This run uses the ASAP7 PDK with modified .lib files. The gates' delay, capacitance and power values were changed, so the results differ from those of the original ASAP7. The other PDK files (.lef, .gds, wire RC) are unchanged.

--- config.mk ---
export PLATFORM = asap7
export DESIGN_NAME = byte_logic_sequencer_flat
export DESIGN_NICKNAME = d
export VERILOG_FILES = /design/src/rtl/byte_logic_sequencer_if.sv /design/src/rtl/byte_logic_sequencer.sv /design/src/flat_wrapper.sv
export SDC_FILE = /design/constraint.sdc
export NUM_CORES = 1
export LEC_CHECK = 0
export BC_NLDM_LIB_FILES = /design/modified/asap7sc7p5t_AO_RVT_FF_nldm_211120.lib /design/modified/asap7sc7p5t_INVBUF_RVT_FF_nldm_220122.lib /design/modified/asap7sc7p5t_OA_RVT_FF_nldm_211120.lib /design/modified/asap7sc7p5t_SIMPLE_RVT_FF_nldm_211120.lib /design/modified/asap7sc7p5t_SEQ_RVT_FF_nldm_220123.lib
export BUFFER_PORTS_ARGS = -buffer_cell BUFx4_ASAP7_75t_R
export CAP_MARGIN = 10
export CELL_PAD_IN_SITES_DETAIL_PLACEMENT = 1
export CELL_PAD_IN_SITES_GLOBAL_PLACEMENT = 2
export CORE_MARGIN = 3
export CORE_UTILIZATION = 40
export CORNER = BC
export DETAILED_ROUTE_END_ITERATION = 6
export PLACE_DENSITY_LB_ADDON = 0.05
export SKIP_CTS_REPAIR_TIMING = 1
export SLEW_MARGIN = 10
export SYNTH_ARGS = -nofsm -noshare
export SYNTH_HDL_FRONTEND = slang
export SYNTH_SLANG_ARGS = --single-unit
export TNS_END_PERCENT = 1
--- constraint.sdc ---
# times in ps, capacitances in fF
create_clock -name clk -period 270 [get_ports clk]
set_input_delay 13.5 -clock clk [delete_from_list [all_inputs] [get_ports clk]]
set_output_delay 13.5 -clock clk [all_outputs]
set_load 1 [all_outputs]
--- src/rtl/byte_logic_sequencer_if.sv ---
// Request/response bundle between a requester and byte_logic_sequencer.
interface byte_logic_sequencer_if #(
  parameter int NBYTES = 4,
  parameter int SW     = $clog2(8*NBYTES)
);
  localparam int W = 8*NBYTES;

  logic          req_valid;
  logic          req_ready;
  logic [2:0]    req_op;
  logic [W-1:0]  req_a;
  logic [W-1:0]  req_b;
  logic [SW-1:0] req_shamt;
  logic          resp_valid;
  logic          resp_ready;
  logic [W-1:0]  resp_data;
  logic          resp_carry;
  logic          resp_any;
  logic          resp_err;
  logic          busy;

  modport master (
    output req_valid, req_op, req_a, req_b, req_shamt, resp_ready,
    input  req_ready, resp_valid, resp_data, resp_carry, resp_any, resp_err, busy
  );

  modport slave (
    input  req_valid, req_op, req_a, req_b, req_shamt, resp_ready,
    output req_ready, resp_valid, resp_data, resp_carry, resp_any, resp_err, busy
  );
endinterface

--- src/rtl/byte_logic_sequencer.sv ---
// Byte-serial logic sequencer: runs one 8-bit logic slice across an
// NBYTES-wide word, LSB byte first; multi-bit SHL is repeated 1-bit passes.
module byte_logic_sequencer #(
  parameter int NBYTES = 4,
  parameter int SW     = $clog2(8*NBYTES)
) (
  input  logic                    clk,
  input  logic                    rst_n,
  byte_logic_sequencer_if.slave   bus
);
  localparam int W  = 8*NBYTES;
  localparam int IW = (NBYTES > 1) ? $clog2(NBYTES) : 1;
  localparam logic [IW-1:0] LAST_IDX = IW'(NBYTES-1);

  localparam logic [2:0] OP_AND = 3'b000;
  localparam logic [2:0] OP_OR  = 3'b001;
  localparam logic [2:0] OP_XOR = 3'b010;
  localparam logic [2:0] OP_NOT = 3'b011;
  localparam logic [2:0] OP_SHL = 3'b100;
  localparam logic [2:0] OP_ANY = 3'b101;

  typedef enum logic [1:0] {S_IDLE, S_RUN, S_RESP} state_t;

  state_t        r_state, w_next;
  logic [2:0]    r_op;
  logic [W-1:0]  r_a, r_b, r_res;
  logic [SW-1:0] r_shamt, r_pass;
  logic [IW-1:0] r_idx;
  logic          r_cin, r_carry, r_flag, r_err;

  logic          w_illegal_req, w_shl0_req, w_last_byte, w_last;
  logic [7:0]    w_a_byte, w_b_byte, w_res_byte, w_out_byte;

  assign w_illegal_req = (bus.req_op[2:1] == 2'b11);
  assign w_shl0_req    = (bus.req_op == OP_SHL) && (bus.req_shamt == '0);
  assign w_last_byte   = (r_idx == LAST_IDX);
  // SHL ends on the last byte of the final pass; everything else after one sweep
  assign w_last        = w_last_byte && ((r_op != OP_SHL) || (r_pass == r_shamt - SW'(1)));

  assign w_a_byte   = r_a  [{r_idx, 3'b000} +: 8];
  assign w_b_byte   = r_b  [{r_idx, 3'b000} +: 8];
  // SHL works in place on r_res, so the shift reads the working word
  assign w_res_byte = r_res[{r_idx, 3'b000} +: 8];

  // Byte-wide logic slice; r_cin carries the previous byte's original bit 7
  always_comb begin
    w_out_byte = 8'h00;
    case (r_op)
      OP_AND:  w_out_byte = w_a_byte & w_b_byte;
      OP_OR:   w_out_byte = w_a_byte | w_b_byte;
      OP_XOR:  w_out_byte = w_a_byte ^ w_b_byte;
      OP_NOT:  w_out_byte = ~w_a_byte;
      OP_SHL:  w_out_byte = {w_res_byte[6:0], (r_idx == '0) ? 1'b0 : r_cin};
      default: w_out_byte = 8'h00;
    endcase
  end

  // State register
  always_ff @(posedge clk) begin
    if (!rst_n) r_state <= S_IDLE;
    else        r_state <= w_next;
  end

  // Next-state logic; illegal op and zero-shift skip RUN entirely
  always_comb begin
    w_next = r_state;
    case (r_state)
      S_IDLE: if (bus.req_valid)
                w_next = (w_illegal_req || w_shl0_req) ? S_RESP : S_RUN;
      S_RUN:  if (w_last) w_next = S_RESP;
      S_RESP: if (bus.resp_ready) w_next = S_IDLE;
      default: w_next = S_IDLE;
    endcase
  end

  // Outputs; response fields are forced to 0 outside RESP
  always_comb begin
    bus.req_ready  = (r_state == S_IDLE);
    bus.resp_valid = (r_state == S_RESP);
    bus.busy       = (r_state != S_IDLE);
    bus.resp_data  = bus.resp_valid ? r_res : '0;
    bus.resp_carry = bus.resp_valid & r_carry;
    bus.resp_any   = bus.resp_valid & (|r_res);
    bus.resp_err   = bus.resp_valid & r_err;
  end

  // Operand latch and per-byte datapath
  always_ff @(posedge clk) begin
    if (!rst_n) begin
      r_op    <= '0;
      r_a     <= '0;
      r_b     <= '0;
      r_res   <= '0;
      r_shamt <= '0;
      r_pass  <= '0;
      r_idx   <= '0;
      r_cin   <= 1'b0;
      r_carry <= 1'b0;
      r_flag  <= 1'b0;
      r_err   <= 1'b0;
    end else begin
      case (r_state)
        S_IDLE: if (bus.req_valid) begin
          r_op    <= bus.req_op;
          r_a     <= bus.req_a;
          r_b     <= bus.req_b;
          r_shamt <= bus.req_shamt;
          r_pass  <= '0;
          r_idx   <= '0;
          r_cin   <= 1'b0;
          r_carry <= 1'b0;
          r_flag  <= 1'b0;
          r_err   <= w_illegal_req;
          // SHL shifts A in place (also the shamt=0 result); others build from 0
          r_res   <= (bus.req_op == OP_SHL) ? bus.req_a : '0;
        end
        S_RUN: begin
          r_idx <= w_last_byte ? '0 : r_idx + 1'b1;
          if (r_op == OP_ANY) begin
            r_flag <= r_flag | (|w_a_byte);
            if (w_last_byte) r_res <= {{(W-1){1'b0}}, r_flag | (|w_a_byte)};
          end else begin
            r_res[{r_idx, 3'b000} +: 8] <= w_out_byte;
          end
          if (r_op == OP_SHL) begin
            r_cin <= w_res_byte[7];
            if (w_last_byte) begin
              r_carry <= w_res_byte[7];
              r_pass  <= r_pass + 1'b1;
            end
          end
        end
        default: ;
      endcase
    end
  end
endmodule

--- src/flat_wrapper.sv ---
// flat-port wrapper written by rule: the top's interface ports become plain ports
module byte_logic_sequencer_flat 
#(
  parameter int NBYTES = 4,
  parameter int SW     = $clog2(8*NBYTES)
)
  (clk, rst_n, bus_req_valid, bus_req_op, bus_req_a, bus_req_b, bus_req_shamt, bus_resp_ready, bus_req_ready, bus_resp_valid, bus_resp_data, bus_resp_carry, bus_resp_any, bus_resp_err, bus_busy);
  byte_logic_sequencer_if #(.NBYTES(NBYTES), .SW(SW)) bus_i ();
  input  logic clk;
  input  logic rst_n;
  input wire logic [$bits(bus_i.req_valid)-1:0] bus_req_valid;
  input wire logic [$bits(bus_i.req_op)-1:0] bus_req_op;
  input wire logic [$bits(bus_i.req_a)-1:0] bus_req_a;
  input wire logic [$bits(bus_i.req_b)-1:0] bus_req_b;
  input wire logic [$bits(bus_i.req_shamt)-1:0] bus_req_shamt;
  input wire logic [$bits(bus_i.resp_ready)-1:0] bus_resp_ready;
  output wire logic [$bits(bus_i.req_ready)-1:0] bus_req_ready;
  output wire logic [$bits(bus_i.resp_valid)-1:0] bus_resp_valid;
  output wire logic [$bits(bus_i.resp_data)-1:0] bus_resp_data;
  output wire logic [$bits(bus_i.resp_carry)-1:0] bus_resp_carry;
  output wire logic [$bits(bus_i.resp_any)-1:0] bus_resp_any;
  output wire logic [$bits(bus_i.resp_err)-1:0] bus_resp_err;
  output wire logic [$bits(bus_i.busy)-1:0] bus_busy;
  assign bus_i.req_valid = bus_req_valid;
  assign bus_i.req_op = bus_req_op;
  assign bus_i.req_a = bus_req_a;
  assign bus_i.req_b = bus_req_b;
  assign bus_i.req_shamt = bus_req_shamt;
  assign bus_i.resp_ready = bus_resp_ready;
  assign bus_req_ready = bus_i.req_ready;
  assign bus_resp_valid = bus_i.resp_valid;
  assign bus_resp_data = bus_i.resp_data;
  assign bus_resp_carry = bus_i.resp_carry;
  assign bus_resp_any = bus_i.resp_any;
  assign bus_resp_err = bus_i.resp_err;
  assign bus_busy = bus_i.busy;
  byte_logic_sequencer #(.NBYTES(NBYTES), .SW(SW)) u_core (.clk(clk), .rst_n(rst_n), .bus(bus_i));
endmodule
--- asap7_excerpts/config.mk ---
# Some lines of asap7/config.mk
# The design's config.mk overrides what is set with ?=.
export DONT_USE_CELLS          = *x1p*_ASAP7* *xp*_ASAP7*
export DONT_USE_CELLS          += SDF* ICG*
export IO_PLACER_H             ?= M4
export IO_PLACER_V             ?= M5
export PLACE_DENSITY ?= 0.60
export MIN_ROUTING_LAYER       ?= M2
export MIN_CLK_ROUTING_LAYER   ?= M4
export MAX_ROUTING_LAYER       ?= M7
--- asap7_excerpts/tech.lef ---
# Some lines of asap7/lef/asap7_tech_1x_201209.lef
LAYER M1
  TYPE ROUTING ;
  DIRECTION VERTICAL ;
  PITCH 0.036 ;
  WIDTH 0.018 ;
END M1
LAYER M2
  TYPE ROUTING ;
  DIRECTION HORIZONTAL ;
  WIDTH 0.018 ;
  PITCH 0.045 0.036 ;
END M2
LAYER M3
  TYPE ROUTING ;
  DIRECTION VERTICAL ;
  PITCH 0.036 ;
  WIDTH 0.018 ;
END M3
LAYER M4
  TYPE ROUTING ;
  DIRECTION HORIZONTAL ;
  PITCH 0.048 ;
  WIDTH 0.024 ;
END M4
LAYER M5
  TYPE ROUTING ;
  DIRECTION VERTICAL ;
  PITCH 0.048 ;
  WIDTH 0.024 ;
END M5
LAYER M6
  TYPE ROUTING ;
  DIRECTION HORIZONTAL ;
  PITCH 0.064 ;
  WIDTH 0.032 ;
END M6
LAYER M7
  TYPE ROUTING ;
  DIRECTION VERTICAL ;
  PITCH 0.064 ;
  WIDTH 0.032 ;
  TYPE ROUTING ;
  DIRECTION VERTICAL ;
END M7
# Some lines of asap7/lef/asap7sc7p5t_28_R_1x_220121a.lef
SITE asap7sc7p5t
  CLASS CORE ;
  SIZE 0.054 BY 0.270 ;
END asap7sc7p5t
--- asap7_excerpts/setRC.tcl ---
# Some lines of asap7/setRC.tcl
# kohm/um and fF/um, for estimates until the routed wires are extracted.
set_layer_rc -layer M2 -resistance 4.62311E-02 -capacitance 1.84542E-01
set_layer_rc -layer M3 -resistance 3.63251E-02 -capacitance 1.53955E-01
set_layer_rc -layer M4 -resistance 2.03083E-02 -capacitance 1.89434E-01
set_layer_rc -layer M5 -resistance 1.93005E-02 -capacitance 1.71593E-01
set_layer_rc -layer M6 -resistance 1.18619E-02 -capacitance 1.76146E-01
set_layer_rc -layer M7 -resistance 1.25311E-02 -capacitance 1.47030E-01
set_wire_rc -signal -resistance 3.23151E-02 -capacitance 1.73323E-01
set_wire_rc -clock -resistance 5.13971E-02 -capacitance 1.44549E-01
--- asap7_excerpts/modified/cells.lib ---
/* modified .lib (not the original values) */
/* Excerpt of the modified library that the flow read. It holds, for a selection of cell families,
   the type with the most instances after synthesis (run 1). It also covers part of the worst setup
   path after synthesis (run 1). Delay tables are given for some arcs of that path, cut to the rows
   and columns near its slews and loads. Where several tables fit an arc's edges, the slowest sets
   its delay; tables that set no delay on this path are left out. Further tables are examples, with
   their first few index points only. Units and nominal conditions, the same in each file, are given
   once. Everything else is left out. */
/* /design/modified/asap7sc7p5t_AO_RVT_FF_nldm_211120.lib (modified) */
library (asap7sc7p5t_AO_RVT_FF_nldm_211120) {
  delay_model : table_lookup;
  capacitive_load_unit (1,ff);
  leakage_power_unit : "1pW";
  time_unit : "1ps";
  voltage_unit : "1V";
  input_threshold_pct_fall : 50;
  input_threshold_pct_rise : 50;
  nom_voltage : 0.77;
  output_threshold_pct_fall : 50;
  output_threshold_pct_rise : 50;
  slew_lower_threshold_pct_fall : 10;
  slew_lower_threshold_pct_rise : 10;
  slew_upper_threshold_pct_fall : 90;
  slew_upper_threshold_pct_rise : 90;
  lu_table_template (delay_template_7x7_x1) {
    variable_1 : input_net_transition;
    variable_2 : total_output_net_capacitance;
  }
  cell (AO21x1_ASAP7_75t_R) {
    area : 0.08748;
    leakage_power () {
      value : 33.6262;
    }
    pin (Y) {
      direction : output;
      function : "(A1 * A2) + (B)";
      max_capacitance : 46.08;
      timing () {
        related_pin : "A1";
        timing_sense : positive_unate;
        timing_type : combinational;
        cell_rise (delay_template_7x7_x1) {
          index_1 ("5, 10, 20");
          index_2 ("0.72, 1.44");
          values ( \
            "10.0905, 11.952", \
            "10.809, 12.6735", \
            "11.9986, 13.8972" \
          );
        }
      }
    }
    pin (A1) {
      direction : input;
      capacitance : 0.725409;
    }
    pin (A2) {
      direction : input;
      capacitance : 0.741982;
    }
    pin (B) {
      direction : input;
      capacitance : 0.742322;
    }
  }
}
/* /design/modified/asap7sc7p5t_INVBUF_RVT_FF_nldm_220122.lib (modified) */
library (asap7sc7p5t_INVBUF_RVT_FF_nldm_211120) {
  lu_table_template (delay_template_7x7_x1) {
    variable_1 : input_net_transition;
    variable_2 : total_output_net_capacitance;
  }
  power_lut_template (power_template_7x7_x1) {
    variable_1 : input_transition_time;
    variable_2 : total_output_net_capacitance;
  }
  cell (BUFx2_ASAP7_75t_R) {
    area : 0.0729;
    leakage_power () {
      value : 31.3123;
    }
    pin (Y) {
      direction : output;
      function : "A";
      max_capacitance : 92.16;
      internal_power () {
        related_pin : "A";
        rise_power (power_template_7x7_x1) {
          index_1 ("5, 10");
          index_2 ("1.44, 2.88");
          values ( \
            "0.202776, 0.21203", \
            "0.196707, 0.204764" \
          );
        }
      }
    }
    pin (A) {
      direction : input;
      capacitance : 0.536649;
    }
  }
  cell (BUFx6f_ASAP7_75t_R) {
    area : 0.1458;
    pin (Y) {
      direction : output;
      function : "A";
      max_capacitance : 184.32;
      timing () {
        related_pin : "A";
        timing_sense : positive_unate;
        timing_type : combinational;
        cell_fall (delay_template_7x7_x1) {
          index_1 ("5, 10, 20");
          index_2 ("5.76, 11.52");
          values ( \
            "10.3685, 12.5063", \
            "11.6876, 13.8411", \
            "14.1061, 16.2201" \
          );
        }
      }
    }
    pin (A) {
      direction : input;
      capacitance : 1.23984;
    }
  }
  cell (INVx1_ASAP7_75t_R) {
    area : 0.04374;
    leakage_power () {
      value : 19.8959;
    }
    pin (Y) {
      direction : output;
      function : "!A";
      max_capacitance : 46.08;
      timing () {
        related_pin : "A";
        timing_sense : negative_unate;
        timing_type : combinational;
        cell_rise (delay_template_7x7_x1) {
          index_1 ("5, 10");
          index_2 ("0.72, 1.44");
          values ( \
            "4.11845, 5.68443", \
            "5.29046, 7.01793" \
          );
        }
      }
    }
    pin (A) {
      direction : input;
      capacitance : 0.533298;
    }
  }
}
/* /design/modified/asap7sc7p5t_OA_RVT_FF_nldm_211120.lib (modified) */
library (asap7sc7p5t_OA_RVT_FF_nldm_211120) {
  lu_table_template (delay_template_7x7_x1) {
    variable_1 : input_net_transition;
    variable_2 : total_output_net_capacitance;
  }
  power_lut_template (power_template_7x7_x1) {
    variable_1 : input_transition_time;
    variable_2 : total_output_net_capacitance;
  }
  cell (OA211x2_ASAP7_75t_R) {
    area : 0.11664;
    leakage_power () {
      value : 46.1454;
    }
    pin (Y) {
      direction : output;
      function : "(A1 * B * C) + (A2 * B * C)";
      max_capacitance : 92.16;
      internal_power () {
        related_pin : "C";
        when : "(!A1 * A2 * B)";
        rise_power (power_template_7x7_x1) {
          index_1 ("5, 10");
          index_2 ("1.44, 2.88, 5.76");
          values ( \
            "0.241871, 0.248194, 0.257926", \
            "0.239628, 0.245737, 0.255553" \
          );
        }
      }
    }
    pin (A1) {
      direction : input;
      capacitance : 0.427521;
    }
    pin (A2) {
      direction : input;
      capacitance : 0.450631;
    }
    pin (B) {
      direction : input;
      capacitance : 0.345243;
    }
    pin (C) {
      direction : input;
      capacitance : 0.353336;
    }
  }
  cell (OAI22x1_ASAP7_75t_R) {
    area : 0.1458;
    pin (Y) {
      direction : output;
      function : "(!A1 * !A2) + (!B1 * !B2)";
      max_capacitance : 46.08;
      timing () {
        related_pin : "B1";
        timing_sense : negative_unate;
        timing_type : combinational;
        when : "(A1 * !A2 * !B2)";
        cell_fall (delay_template_7x7_x1) {
          index_1 ("10, 20");
          index_2 ("1.44, 2.88, 5.76");
          values ( \
            "5.48456, 7.09945, 10.2672", \
            "6.43423, 8.16332, 11.3881" \
          );
        }
      }
    }
    pin (A1) {
      direction : input;
      capacitance : 0.946136;
    }
    pin (A2) {
      direction : input;
      capacitance : 1.0548;
    }
    pin (B1) {
      direction : input;
      capacitance : 0.872468;
    }
    pin (B2) {
      direction : input;
      capacitance : 0.986915;
    }
  }
}
/* /design/modified/asap7sc7p5t_SIMPLE_RVT_FF_nldm_211120.lib (modified) */
library (asap7sc7p5t_SIMPLE_RVT_FF_nldm_250407) {
  lu_table_template (delay_template_7x7) {
    variable_1 : input_net_transition;
    variable_2 : total_output_net_capacitance;
  }
  cell (AND3x1_ASAP7_75t_R) {
    area : 0.08748;
    cell_leakage_power : 32.2411;
    leakage_power () {
      value : 32.2411;
    }
    pin (Y) {
      direction : output;
      function : "(A * B * C)";
      max_capacitance : 46.08;
      timing () {
        related_pin : "C";
        timing_sense : positive_unate;
        timing_type : combinational;
        cell_rise (delay_template_7x7) {
          index_1 ("5, 10");
          index_2 ("0.72, 1.44");
          values ( \
            "11.1374, 12.8306", \
            "11.5726, 13.2628" \
          );
        }
      }
    }
    pin (A) {
      direction : input;
      capacitance : 0.522658;
    }
    pin (B) {
      direction : input;
      capacitance : 0.489958;
    }
    pin (C) {
      direction : input;
      capacitance : 0.516334;
    }
  }
  cell (NAND2x1_ASAP7_75t_R) {
    area : 0.08748;
    cell_leakage_power : 39.4323;
    leakage_power () {
      value : 39.4323;
    }
    pin (Y) {
      direction : output;
      function : "(!A) + (!B)";
      max_capacitance : 46.08;
      timing () {
        related_pin : "A";
        timing_sense : negative_unate;
        timing_type : combinational;
        cell_rise (delay_template_7x7) {
          index_1 ("5, 10, 20");
          index_2 ("0.72, 1.44, 2.88");
          values ( \
            "4.57541, 5.75675, 8.05309", \
            "5.54245, 6.73084, 9.04281", \
            "7.25364, 8.66763, 11.0708" \
          );
        }
      }
    }
    pin (A) {
      direction : input;
      capacitance : 1.18688;
    }
    pin (B) {
      direction : input;
      capacitance : 1.1886;
    }
  }
  cell (NOR2x1_ASAP7_75t_R) {
    area : 0.08748;
    cell_leakage_power : 16.0555;
    leakage_power () {
      value : 16.0555;
    }
    pin (Y) {
      direction : output;
      function : "(!A * !B)";
      max_capacitance : 46.08;
      timing () {
        related_pin : "B";
        timing_sense : negative_unate;
        timing_type : combinational;
        cell_rise (delay_template_7x7) {
          index_1 ("5, 10, 20");
          index_2 ("2.88, 5.76");
          values ( \
            "9.49328, 15.5104", \
            "10.729, 16.7687", \
            "13.2584, 19.3281" \
          );
        }
      }
    }
    pin (A) {
      direction : input;
      capacitance : 0.969602;
    }
    pin (B) {
      direction : input;
      capacitance : 0.982729;
    }
  }
  cell (OR2x2_ASAP7_75t_R) {
    area : 0.08748;
    cell_leakage_power : 55.5355;
    leakage_power () {
      value : 55.5355;
    }
    pin (Y) {
      direction : output;
      function : "(A) + (B)";
      max_capacitance : 92.16;
    }
    pin (A) {
      direction : input;
      capacitance : 0.465036;
    }
    pin (B) {
      direction : input;
      capacitance : 0.463354;
    }
  }
  cell (OR5x1_ASAP7_75t_R) {
    area : 0.11664;
    pin (Y) {
      direction : output;
      function : "(A) + (B) + (C) + (D) + (E)";
      max_capacitance : 46.08;
      timing () {
        related_pin : "E";
        timing_sense : positive_unate;
        timing_type : combinational;
        cell_fall (delay_template_7x7) {
          index_1 ("10, 20");
          index_2 ("0.72, 1.44, 2.88");
          values ( \
            "30.7267, 33.7355, 38.6399", \
            "32.1084, 35.1196, 40.0171" \
          );
        }
      }
    }
    pin (A) {
      direction : input;
      capacitance : 0.459545;
    }
    pin (B) {
      direction : input;
      capacitance : 0.423207;
    }
    pin (C) {
      direction : input;
      capacitance : 0.421584;
    }
    pin (D) {
      direction : input;
      capacitance : 0.421913;
    }
    pin (E) {
      direction : input;
      capacitance : 0.454936;
    }
  }
  cell (XNOR2x2_ASAP7_75t_R) {
    area : 0.16038;
    cell_leakage_power : 78.7262;
    leakage_power () {
      value : 78.7262;
    }
    pin (Y) {
      direction : output;
      function : "(A * B) + (!A * !B)";
      max_capacitance : 92.16;
    }
    pin (A) {
      direction : input;
      capacitance : 0.930726;
    }
    pin (B) {
      direction : input;
      capacitance : 0.872332;
    }
  }
  cell (XOR2x2_ASAP7_75t_R) {
    area : 0.16038;
    pin (Y) {
      direction : output;
      function : "(A * !B) + (!A * B)";
      max_capacitance : 92.16;
      timing () {
        related_pin : "B";
        timing_sense : non_unate;
        timing_type : combinational;
        cell_rise (delay_template_7x7) {
          index_1 ("10, 20");
          index_2 ("1.44, 2.88");
          values ( \
            "25.1382, 27.7376", \
            "28.0688, 30.6659" \
          );
        }
      }
    }
    pin (A) {
      direction : input;
      capacitance : 0.85641;
    }
    pin (B) {
      direction : input;
      capacitance : 0.930296;
    }
  }
}
/* /design/modified/asap7sc7p5t_SEQ_RVT_FF_nldm_220123.lib (modified) */
library (asap7sc7p5t_SEQ_RVT_FF_nldm_220123) {
  lu_table_template (delay_template_7x7) {
    variable_1 : input_net_transition;
    variable_2 : total_output_net_capacitance;
  }
  power_lut_template (passive_power_template_7x1) {
    variable_1 : input_transition_time;
  }
  cell (DFFHQNx1_ASAP7_75t_R) {
    area : 0.2916;
    leakage_power () {
      value : 85.8979;
    }
    pin (QN) {
      direction : output;
      function : "IQN";
      max_capacitance : 46.08;
      timing () {
        related_pin : "CLK";
        timing_sense : non_unate;
        timing_type : rising_edge;
        cell_fall (delay_template_7x7) {
          index_1 ("5, 10, 20");
          index_2 ("0.72, 1.44");
          values ( \
            "19.3326, 21.4734", \
            "20.2476, 22.3903", \
            "21.8766, 24.0199" \
          );
        }
      }
    }
    pin (CLK) {
      direction : input;
      capacitance : 0.407168;
      internal_power () {
        when : "(!D * !QN)";
        fall_power (passive_power_template_7x1) {
          index_1 ("5, 10");
          values ( \
            "0.861327, 0.854374" \
          );
        }
      }
    }
    pin (D) {
      direction : input;
      capacitance : 0.484653;
    }
    ff (IQN,IQNN) {
      clocked_on : "CLK";
      next_state : "!D";
    }
  }
}
(results with the modified .lib)
* The excerpt's cells in the synthesized netlist (run 1) *
cells by type
  cell              count  area of all instances (µm²)
  BUFx2             126    9.185
  DFFHQNx1          117    34.117
  OA211x2           105    12.247
  NAND2x1           90     7.873
  AND3x1            54     4.724
  INVx1             54     2.362
  NOR2x1            47     4.112
  AO21x1            44     3.849
  OR2x2             30     2.624
  XNOR2x2           13     2.085
  BUFx6f            4      0.583
  OR5x1             3      0.350
  XOR2x2            2      0.321
  OAI22x1           1      0.146
  other types (20)  158    19.537
  total             848    104.116

* Slew, load and delay along the worst setup path after synthesis (run 1) *
No wires, ideal clock.

start of the path
  path kind = register to register
  launch clock arrival = 0.0 ps

arcs
  cell      timing arc  edges         input transition (ps)  fanout  load capacitance (fF)  arc delay (ps)
  DFFHQNx1  CLK to QN   rise to fall  0.0                    1       1.24                   20.0
  BUFx6f    A to Y      fall to fall  9.6                    10      7.40                   12.2
  BUFx4f    A to Y      fall to fall  7.6                    10      6.76                   12.9
  BUFx2     A to Y      fall to fall  9.1                    10      7.13                   17.5
  NOR2x1    B to Y      fall to rise  16.1                   6       3.28                   13.1
  OAI22x1   B1 to Y     rise to fall  19.2                   6       3.49                   8.8
  OR5x1     E to Y      fall to fall  12.6                   2       1.42                   34.0
  XOR2x2    B to Y      fall to rise  14.4                   1       0.52                   24.8
  AND3x1    C to Y      rise to rise  6.3                    1       0.48                   10.7

at the end point
  arrival = 153.9 ps
  data required time = 261.1 ps
  slack = 107.2 ps

(results with the modified .lib)
==> impl_metrics.yaml, run 1 <==
die:
  io_pins: 114
  die_h_um: 22.1
  core_um2: 252
  start_util_pct: 41.3
  rows: 58
  dieWidth_um: 22.1
  die_area_um2: 490
final_layout:
  nFillCells: 1778
  n_antenna_cell: 0
  layout_common_cells: "BUFx2, DFFHQNx1, BUFx4"
  fin_cells: 1147
  final_common_cell: "BUFx2"
  drive_gt1_share_pct: 52.2
  syn2layout_area_growth_pct: 22.0
  regArea_um2: 34.1
  multi_input_area_um2: 56.9
  num-nets-final: 1094
sta:
  setup_violations: 0
  layout_min_cycle_time_ps: 222
  period_share_pct: 82.3
  worst_slew_margin_rel_pct: 40.2
  hold_viol: 0
  tightest_slew_ps: 191
  skew_ps: 3.14
  maxSlewViolCount: 0
  final.setup.tns_ps: 0
  grt_setup_unrepaired: "false"
  fmax_ghz: 4.50
synthesis:
  yosys.area.top_type_share_pct: 32.8
  synth_compound_area_share_pct: 28.6
  synthXorXnorAreaFrac_pct: 2.31
  yosys_warnings: 1
  synth_cell_type_count: 34
  ys_ff_latch: 117
  synthTopCellsByArea: "DFFHQNx1, OA211x2, BUFx2"
  yosys.area_share.simple_pct: 23.7
  avgSynthCellArea_um2: 0.123
  synth_fp_nets: 924
  yosysSeqAreaShare_pct: 32.8
  syn-cell-area_um2: 104
  synthCells: 848
  synth_comb_area_leader: "compound AO/OA/AOI/OAI gates"
  synth.largest_area_cell: "DFFHQNx1"
  synth_fa_ha_area_share_pct: 0
clocking:
  cts_max_path_buffers: 2
  clkLatencyLatePin_ps: 47
  cts_tree: "done"
  cts.sinks: 117
  cts-buffers-inserted: 17
  cts-root-buf: "BUFx4"
  clkTransAtPathRegs_ps: 9
  cts_max_level: 4
setup_path:
  ff2ff_setup_slack_ps: 82
  r2r_end: "u_core.r_res[30]$_SDFFE_PN0P_"
  start_kind: "register"
  cp_max_fo: 19
  critPathKind: "register to output pin"
  cp.required_ps: 257
  crit_arrival_ps: 209
  regToRegStartpoint: "u_core.r_idx[1]$_SDFFE_PN0P_"
  end_kind: "output pin"
  rr_worst_depth: 7
status:
  status: "completed"
hold_path:
  hold_end: "u_core.r_b[20]$_SDFFE_PN0P_"
  min_from: "bus_req_b[20]"
  min_path_type: "input port to register"
  holdPathStages: 4
place:
  gp_congestion: 0.593
  io_buffers: 113
  dp_hpwl_um: 2420
  place_inst: 948
drt:
  wl_per_cell_um: 2.87
  drc_errors: 0
  drt_iter0_drc: 248
  postRouteAntennaNets: 0
  drt-total-wl_um: 3290
  route.vias.total: 8563
  drtPass1Iterations: 6
  via_per_inst: 7.47
grt:
  grt_max_degree: 103
  grt_pass1_vias: 7511
  grt_pass1_wl_um: 4550
  grt_usage_pct: 7.55
  overflow: 0
pwr:
  power.leakage_nw: 38.7
  max-vdd-ir-drop_uv: 6170
  power_density_nw_per_um2: 23100
flow_run:
  drv_cap: 0
==> where the power goes <==
group	switching (W)	internal [W]	leakage, nW	total, W
Sequential	0.000103	0.000995	10.8	0.00110
Combinational	0.000537	0.000557	25.9	0.00109
Clock	0.000262	0.000480	2.00	0.000742
==> worst max-delay path, cell delays in order (launching register included) <==
cell and delay (ps):
DFFHQNx1 37, INVx1 19, BUFx3 20, NAND2x1 42, NOR2x1 12, BUFx4 16
==> metal layers <==
layer	wire length [um]	vias up	global-route usage (%)
M1	-	3286	-
M2	1300	4708	17.0
M3	1530	468	13.7
M4	295	101	3.16
M5	169	0	3.10
M6	0	0	0
M7	0	-	0
==> worst max path at each step <==
stage	cells after the start	start	to	slack (ps)
6_report	5	u_core.r_state[1]$_SDFFE_PN0P_	bus_resp_data[18]	48
5_1_grt	5	u_core.r_state[1]$_SDFFE_PN0P_	bus_resp_any	38
4_1_cts	5	u_core.r_state[1]$_SDFFE_PN0P_	bus_resp_any	48
3_5_place_dp	7	u_core.r_state[0]$_SDFFE_PN0P_	u_core.r_pass[4]$_SDFFE_PN0P_	88
3_3_place_gp	7	u_core.r_state[0]$_SDFFE_PN0P_	u_core.r_pass[4]$_SDFFE_PN0P_	91
2_1_floorplan	8	u_core.r_idx[1]$_SDFFE_PN0P_	u_core.r_pass[4]$_SDFFE_PN0P_	107
==> cell families (layout without fill, tap and decap cells) <==
group / after synthesis / after routing
AO/OA/AOI/OAI: 249 / 249
buffers and inverters: 191 / 374
XOR/XNOR: 15 / 15
flip-flops: 117 / 117
AND/OR/NAND/NOR: 276 / 276
==> metrics by stage <==
stage          utilization [%]  instance area [um^2]  setup slack, ps  power, W  hold slack [ps]
2_1_floorplan                -                   104              107   0.00205             20.9
3_3_place_gp              43.3                   109             90.8   0.00212             28.5
3_5_place_dp              43.3                   109             88.5   0.00213             28.6
4_1_cts                   45.6                   115             48.2   0.00287            -18.2
5_1_grt                   50.4                   127             37.7   0.00301          -0.0134
6_report                  50.4                   127             47.9   0.00293             2.14
==> synthesized netlist by cell type <==
master	number
BUFx2	126
DFFHQNx1	117
OA211x2	105
NAND2x1	90
AND3x1	54
INVx1	54
NOR2x1	47
AO21x1	44
OR2x2	30
AND2x2	25
AO221x1	23
OA21x2	22
AO222x2	14
AND4x1	13
XNOR2x2	13
OAI21x1	12
AOI21x1	11
AO32x1	7
AND5x1	5
OR3x1	5
AO211x2	4
BUFx6f	4
BUFx3	3
OR4x1	3
OR5x1	3
AOI211x1	2
BUFx12f	2
BUFx4f	2
OA31x2	2
XOR2x2	2
AO21x2	1
AOI22x1	1
NAND3x1	1
OAI22x1	1
==> flip-flops by register name, summed over array words and instances, names as in the netlist <==
register        count
u_core.r_a         32
u_core.r_b         32
u_core.r_res       32
u_core.r_pass       5
u_core.r_shamt      5
u_core.r_op         3
u_core.r_idx        2
u_core.r_state      2
u_core.r_carry      1
u_core.r_cin        1
u_core.r_err        1
u_core.r_flag       1
==> layout make-up <==
class,instances,share of cell area (%)
Tap cell,116,2.66
Timing Repair Buffer,288,19.4
Sequential cell,117,26.9
Clock inverter,8,0.494
Inverter,54,1.86
Multi-Input combinational cell,540,44.8
Clock buffer,24,3.96
(Power assumes the default switching activity.)
==> run 2, diff against run 1 <==
--- a/config.mk
+++ b/config.mk
@@ -11,7 +11,7 @@
 export CELL_PAD_IN_SITES_DETAIL_PLACEMENT = 1
 export CELL_PAD_IN_SITES_GLOBAL_PLACEMENT = 2
 export CORE_MARGIN = 3
-export CORE_UTILIZATION = 40
+export CORE_UTILIZATION = 34
 export CORNER = BC
 export DETAILED_ROUTE_END_ITERATION = 6
 export PLACE_DENSITY_LB_ADDON = 0.05
==> constraint.sdc (replaced) <==
# times in ps, capacitances in fF
create_clock -name clk -period 185 [get_ports clk]
set_input_delay 9.25 -clock clk [delete_from_list [all_inputs] [get_ports clk]]
set_output_delay 9.25 -clock clk [all_outputs]
set_load 1 [all_outputs]
(results with the modified .lib)
==> run 2 against run 1 <==
  * Hold slack got worse by 19 ps
  * Wire length grew 5.7%
  * Clock skew increased by 1.2 ps
  * Non-clock buffer count is 53 higher
  * Sequential power is 44% higher
  * Register-to-register slack lost 85 ps
  * Die area up 13%
  * The run now ends with negative hold slack, negative setup slack unresolved
  * Clock power increased by 60%
  * Sequential cell count is the same
==> impl_metrics.yaml, run 2 (synthesis gave the netlist of run 1 again) <==
setup_path:
  critPathKind: "register to register"
  cp_max_fo: 34
  end_kind: "register"
  crit_arrival_ps: 227
  cp.required_ps: 224
  ff2ff_setup_slack_ps: -3
  start_kind: "register"
place:
  io_buffers: 113
  dp_hpwl_um: 2580
  gp_congestion: 0.569
  pre_cts_ws_ps: 12.1
pwr:
  power_w: 0.00451
  power.leakage_nw: 41.0
  max-vdd-ir-drop_uv: 8420
  power_density_nw_per_um2: 33900
clocking:
  clkTransAtPathRegs_ps: 9
  cts.sinks: 117
  cts-buffers-inserted: 17
  cts-root-buf: "BUFx4"
  cts_max_path_buffers: 2
  cts_tree: "done"
  cts_max_level: 4
  clkLatencyLatePin_ps: 48
final_layout:
  final_common_cell: "BUFx2"
  drive_gt1_share_pct: 55.7
  nFillCells: 1968
  num-nets-final: 1147
  reg_top3: "u_core.r_a: 32 flops, u_core.r_b: 32 flops, u_core.r_res: 32 flops"
  layout_common_cells: "BUFx2, DFFHQNx1, BUFx4"
  syn2layout_area_growth_pct: 27.9
  n_antenna_cell: 0
sta:
  period_share_pct: 102
  fmax_ghz: 5.31
  skew_ps: 4.35
  worst_slew_margin_rel_pct: 74.7
  holdWs_ps: -16.7
  layout_setup_ws_ps: -3.24
  hold_viol: 11
  setup_violations: 21
  layout_min_cycle_time_ps: 188
  grt_setup_unrepaired: "true"
  maxSlewViolCount: 0
  final.setup.tns_ps: -31.7
  tightest_slew_ps: 81.0
grt:
  grt_usage_pct: 6.99
  grt_max_degree: 68
  use_m3_pct: 12.9
  use_m2_pct: 15.9
  overflow: 0
  grt_pass1_vias: 7411
  m4_usage_pct: 2.32
  grt_pass1_wl_um: 4740
  grt_busiest_layer: "M2"
die:
  die_area_um2: 552
  core_um2: 297
  io_pins: 114
  dieWidth_um: 23.5
  rows: 63
  start_util_pct: 35.1
  die_h_um: 23.5
flow_run:
  drv_cap: 0
drt:
  drt_iter0_drc: 245
  postRouteAntennaNets: 0
  wl_per_cell_um: 2.88
  drc_errors: 0
  route.vias.total: 8929
  drt-total-wl_um: 3480
  drtPass1Iterations: 4
  via_per_inst: 7.38
hold_path:
  min_path_type: "input port to register"
status:
  status: "finished, violations left"
  violations: "negative hold slack, negative setup slack"
[run 2: cell types whose count changed in the layout (fill, tap and decap cells not counted), moves of 3 or more]
| cell | previous run | this run |
|---|---|---|
| BUFx24 | 2 | 5 |
| NOR2x1 | 47 | 42 |
| BUFx2 | 167 | 204 |
| AND4x1 | 13 | 10 |
| AO21x1 | 44 | 39 |
| INVx4 | 5 | 2 |
| AND4x2 | 0 | 3 |
| BUFx3 | 5 | 15 |
| AO21x2 | 1 | 6 |
| BUFx6f | 6 | 10 |
| NOR2x2 | 0 | 5 |
[run 2: where the power goes]
group          total (W)  internal (W)  switching (W)  leakage (nW)
sequential       0.00158       0.00145       0.000131          10.8
combinational    0.00174      0.000902       0.000838          28.0
clock            0.00119      0.000802       0.000391          2.20
total            0.00451       0.00316        0.00136          41.0
[run 2: cell type report]
type                    count  area [um^2]  share of cell area, %
multi-input cells         540         57.3                   43.0
flip-flops and latches    117         34.1                   25.6
repair buffers            341         29.5                   22.1
clock buffers              25         5.73                   4.30
well taps                 126         3.67                   2.76
inverters                  54         2.36                   1.77
clock inverters             7        0.481                  0.361
[run 2: per-stage QoR]
step / cells / instance area [um^2] / hold WS, ps / util (%)
after floorplan: 848 / 104 / 16.7 / -
after global placement: 971 / 111 / 27.2 / 37.5
after detailed placement: 971 / 111 / 27.3 / 37.5
after CTS: 1003 / 117 / -22.9 / 39.6
after global routing: 1210 / 133 / -18.7 / 44.9
final: 1210 / 133 / -16.7 / 44.9
[run 2: path summary, 6_finish.rpt]
check             depth (start not counted)                       endpoint                           from
setup / recovery                          6   u_core.r_res[2]$_SDFFE_PN0P_   u_core.r_idx[1]$_SDFFE_PN0P_
setup reg to reg                          6   u_core.r_res[2]$_SDFFE_PN0P_   u_core.r_idx[1]$_SDFFE_PN0P_
hold / removal                            2    u_core.r_a[27]$_SDFFE_PN0P_                  bus_req_a[27]
hold reg to reg                           2  u_core.r_pass[3]$_SDFFE_PN0P_  u_core.r_pass[3]$_SDFFE_PN0P_
[run 2: routing by layer]
layer | part of all wire [%] | vias to the layer above | wire (um)
M1 | - | 3392 | -
M2 | 41 | 4991 | 1420
M3 | 46 | 442 | 1610
M4 | 7.6 | 102 | 266
M5 | 5.2 | 2 | 182
M6 | 0 | 0 | 0
M7 | 0 | - | 0
[run 2: worst max-delay path: stages, from the launching register on]
cell and delay, ps:
DFFHQNx2 32, BUFx24 18, OR3x1 33, AOI21x1 11, AO21x2 19, AND4x2 23, AO221x1 19
==> run 3, diff against run 2 <==
--- a/config.mk
+++ b/config.mk
@@ -14,6 +14,7 @@
 export CORE_UTILIZATION = 34
 export CORNER = BC
 export DETAILED_ROUTE_END_ITERATION = 6
+export MAX_ROUTING_LAYER = M5
 export PLACE_DENSITY_LB_ADDON = 0.05
 export SKIP_CTS_REPAIR_TIMING = 1
 export SLEW_MARGIN = 10
(results with the modified .lib)
==> run 3 against run 2 <==
  * The flow still finishes with violations (negative hold slack, negative setup slack)
  * Power decreased by 4.8%
  * Wire length decreased by 0.98%
  * Die area unchanged
  * Sequential cell count unchanged
  * First-iteration DRC count decreased by 38%
  * Clock skew decreased by 1.3 ps
  * Clock-buffer cell count decreased by 1
  * Largest power group unchanged
==> impl_metrics.yaml, run 3 (synthesis gave the netlist of run 1 again) <==
sta:
  skew_ps: 3.04
  fmax_ghz: 5.40
  tightest_slew_ps: 74.9
  layout_min_cycle_time_ps: 185
  hold_viol: 11
  layout_setup_ws_ps: -0.0906
  holdWs_ps: -16.9
  final.setup.tns_ps: -0.0906
  maxSlewViolCount: 0
  period_share_pct: 100
  grt_setup_unrepaired: "true"
  setup_violations: 1
  worst_slew_margin_rel_pct: 76.6
setup_path:
  ff2ff_setup_slack_ps: -0.09
  cp.required_ps: 226
  crit_arrival_ps: 227
  r2r_end: "u_core.r_res[29]$_SDFFE_PN0P_"
  end_kind: "register"
  cp_max_fo: 23
  critPathKind: "register to register"
  regToRegStartpoint: "u_core.r_idx[1]$_SDFFE_PN0P_"
  rr_worst_depth: 9
  start_kind: "register"
pwr:
  max-vdd-ir-drop_uv: 9670
  power_density_nw_per_um2: 32500
  power_w: 0.00430
  power.leakage_nw: 40.6
grt:
  grt_usage_pct: 9.04
  grt_busiest_layer: "M2"
  m4_usage_pct: 2.27
  grt_pass1_vias: 7443
  overflow: 0
  use_m2_pct: 15.8
  use_m3_pct: 13.4
  grt_max_degree: 68
  grt_pass1_wl_um: 4710
place:
  gp_congestion: 0.636
  place_inst: 971
  dp_hpwl_um: 2590
  io_buffers: 113
drt:
  drc_errors: 0
  m4_length_um: 253
  wl_m3_um: 1590
  wl_per_cell_um: 2.85
  via_per_inst: 7.31
  drt_iter0_drc: 152
  postRouteAntennaNets: 0
  drtPass1Iterations: 6
  drt-total-wl_um: 3450
  drt-m2-wl_um: 1430
  route.vias.total: 8844
clocking:
  clkLatencyLatePin_ps: 47
  cts-buffers-inserted: 17
  cts-root-buf: "BUFx4"
  cts.sinks: 117
  clkTransAtPathRegs_ps: 8
  cts_tree: "done"
  cts_max_path_buffers: 2
  cts_max_level: 4
status:
  status: "finished, violations left"
  violations: "negative hold slack, negative setup slack"
die:
  core_um2: 297
  die_h_um: 23.5
  start_util_pct: 35.1
  die_area_um2: 552
  io_pins: 114
  dieWidth_um: 23.5
  rows: 63
final_layout:
  reg_top3: "u_core.r_a: 32 flops, u_core.r_b: 32 flops, u_core.r_res: 32 flops"
  final_common_cell: "BUFx2"
  drive_gt1_share_pct: 56.1
  syn2layout_area_growth_pct: 27.0
  regArea_um2: 34.1
  num-nets-final: 1148
  layout_common_cells: "BUFx2, DFFHQNx1, BUFx4"
  nFillCells: 1933
  n_antenna_cell: 0
  fin_cells: 1210
  multi_input_area_um2: 57.4
hold_path:
  min_from: "bus_req_a[24]"
  min_path_type: "input port to register"
  holdPathStages: 2
  hold_end: "u_core.r_a[24]$_SDFFE_PN0P_"
flow_run:
  drv_cap: 0
run 3: cell count changes in the layout (fill, tap and decap cells not counted):
| cell | delta |
|---|---|
| NOR2x1 | -2 |
| INVx3 | +2 |
| NOR2x2 | +2 |
| BUFx24 | -4 |
| INVx4 | -1 |
| AO21x2 | +1 |
| INVx1 | -1 |
| AO21x1 | -1 |
| BUFx3 | +1 |
| BUFx8 | +3 |
run 3: worst max path at each step:
stage | to | cells after the start | slack [ps] | from
3_5_place_dp | u_core.r_res[28]$_SDFFE_PN0P_ | 7 | 12 | u_core.r_idx[1]$_SDFFE_PN0P_
5_1_grt | u_core.r_res[29]$_SDFFE_PN0P_ | 9 | -2 | u_core.r_idx[1]$_SDFFE_PN0P_
4_1_cts | u_core.r_res[18]$_SDFFE_PN0P_ | 6 | 8 | u_core.r_idx[1]$_SDFFE_PN0P_
6_report | u_core.r_res[29]$_SDFFE_PN0P_ | 9 | -0.09 | u_core.r_idx[1]$_SDFFE_PN0P_
3_3_place_gp | u_core.r_res[18]$_SDFFE_PN0P_ | 6 | 12 | u_core.r_idx[1]$_SDFFE_PN0P_
2_1_floorplan | u_core.r_pass[4]$_SDFFE_PN0P_ | 8 | 22 | u_core.r_idx[1]$_SDFFE_PN0P_
run 3: final cells by class:
cell class,instances,share of cell area [%]
multi-input cells,540,43.5
clock inverters,7,0.375
clock buffers,24,3.41
flip-flops and latches,117,25.8
well taps,126,2.78
inverters,54,1.79
repair buffers,342,22.4
run 3: per-layer routing:
metal	up-vias	share of wire (%)
M5	0	4.8
M2	4919	42
M1	3393	-
M7	-	0
M3	429	46
M4	103	7.3
M6	0	0
run 3: power breakdown:
part | switching (W) | leakage (nW) | internal (W)
logic | 0.000838 | 28.0 | 0.000903
clock network | 0.000363 | 1.71 | 0.000609
registers | 0.000129 | 10.8 | 0.00145
total | 0.00133 | 40.6 | 0.00297
run 3: metrics by stage:
stage | instance area, um^2 | worst slack, ps | utilization, %
after detailed placement | 111 | 12.0 | 37.5
after CTS | 116 | 8.50 | 39.2
after global routing | 132 | -1.68 | 44.6
final | 132 | -0.0906 | 44.6
after floorplan | 104 | 22.2 | -
after global placement | 111 | 12.0 | 37.5
run 3: worst max-delay path, cell delays in order, from the launching register on:
cell and delay [ps]:
DFFHQNx2 28, BUFx3 12, BUFx3 9, BUFx6f 12, OR2x2 18, OAI21x1 3, AO21x2 16, XNOR2x2 25
AO222x2 28, AO222x2 24
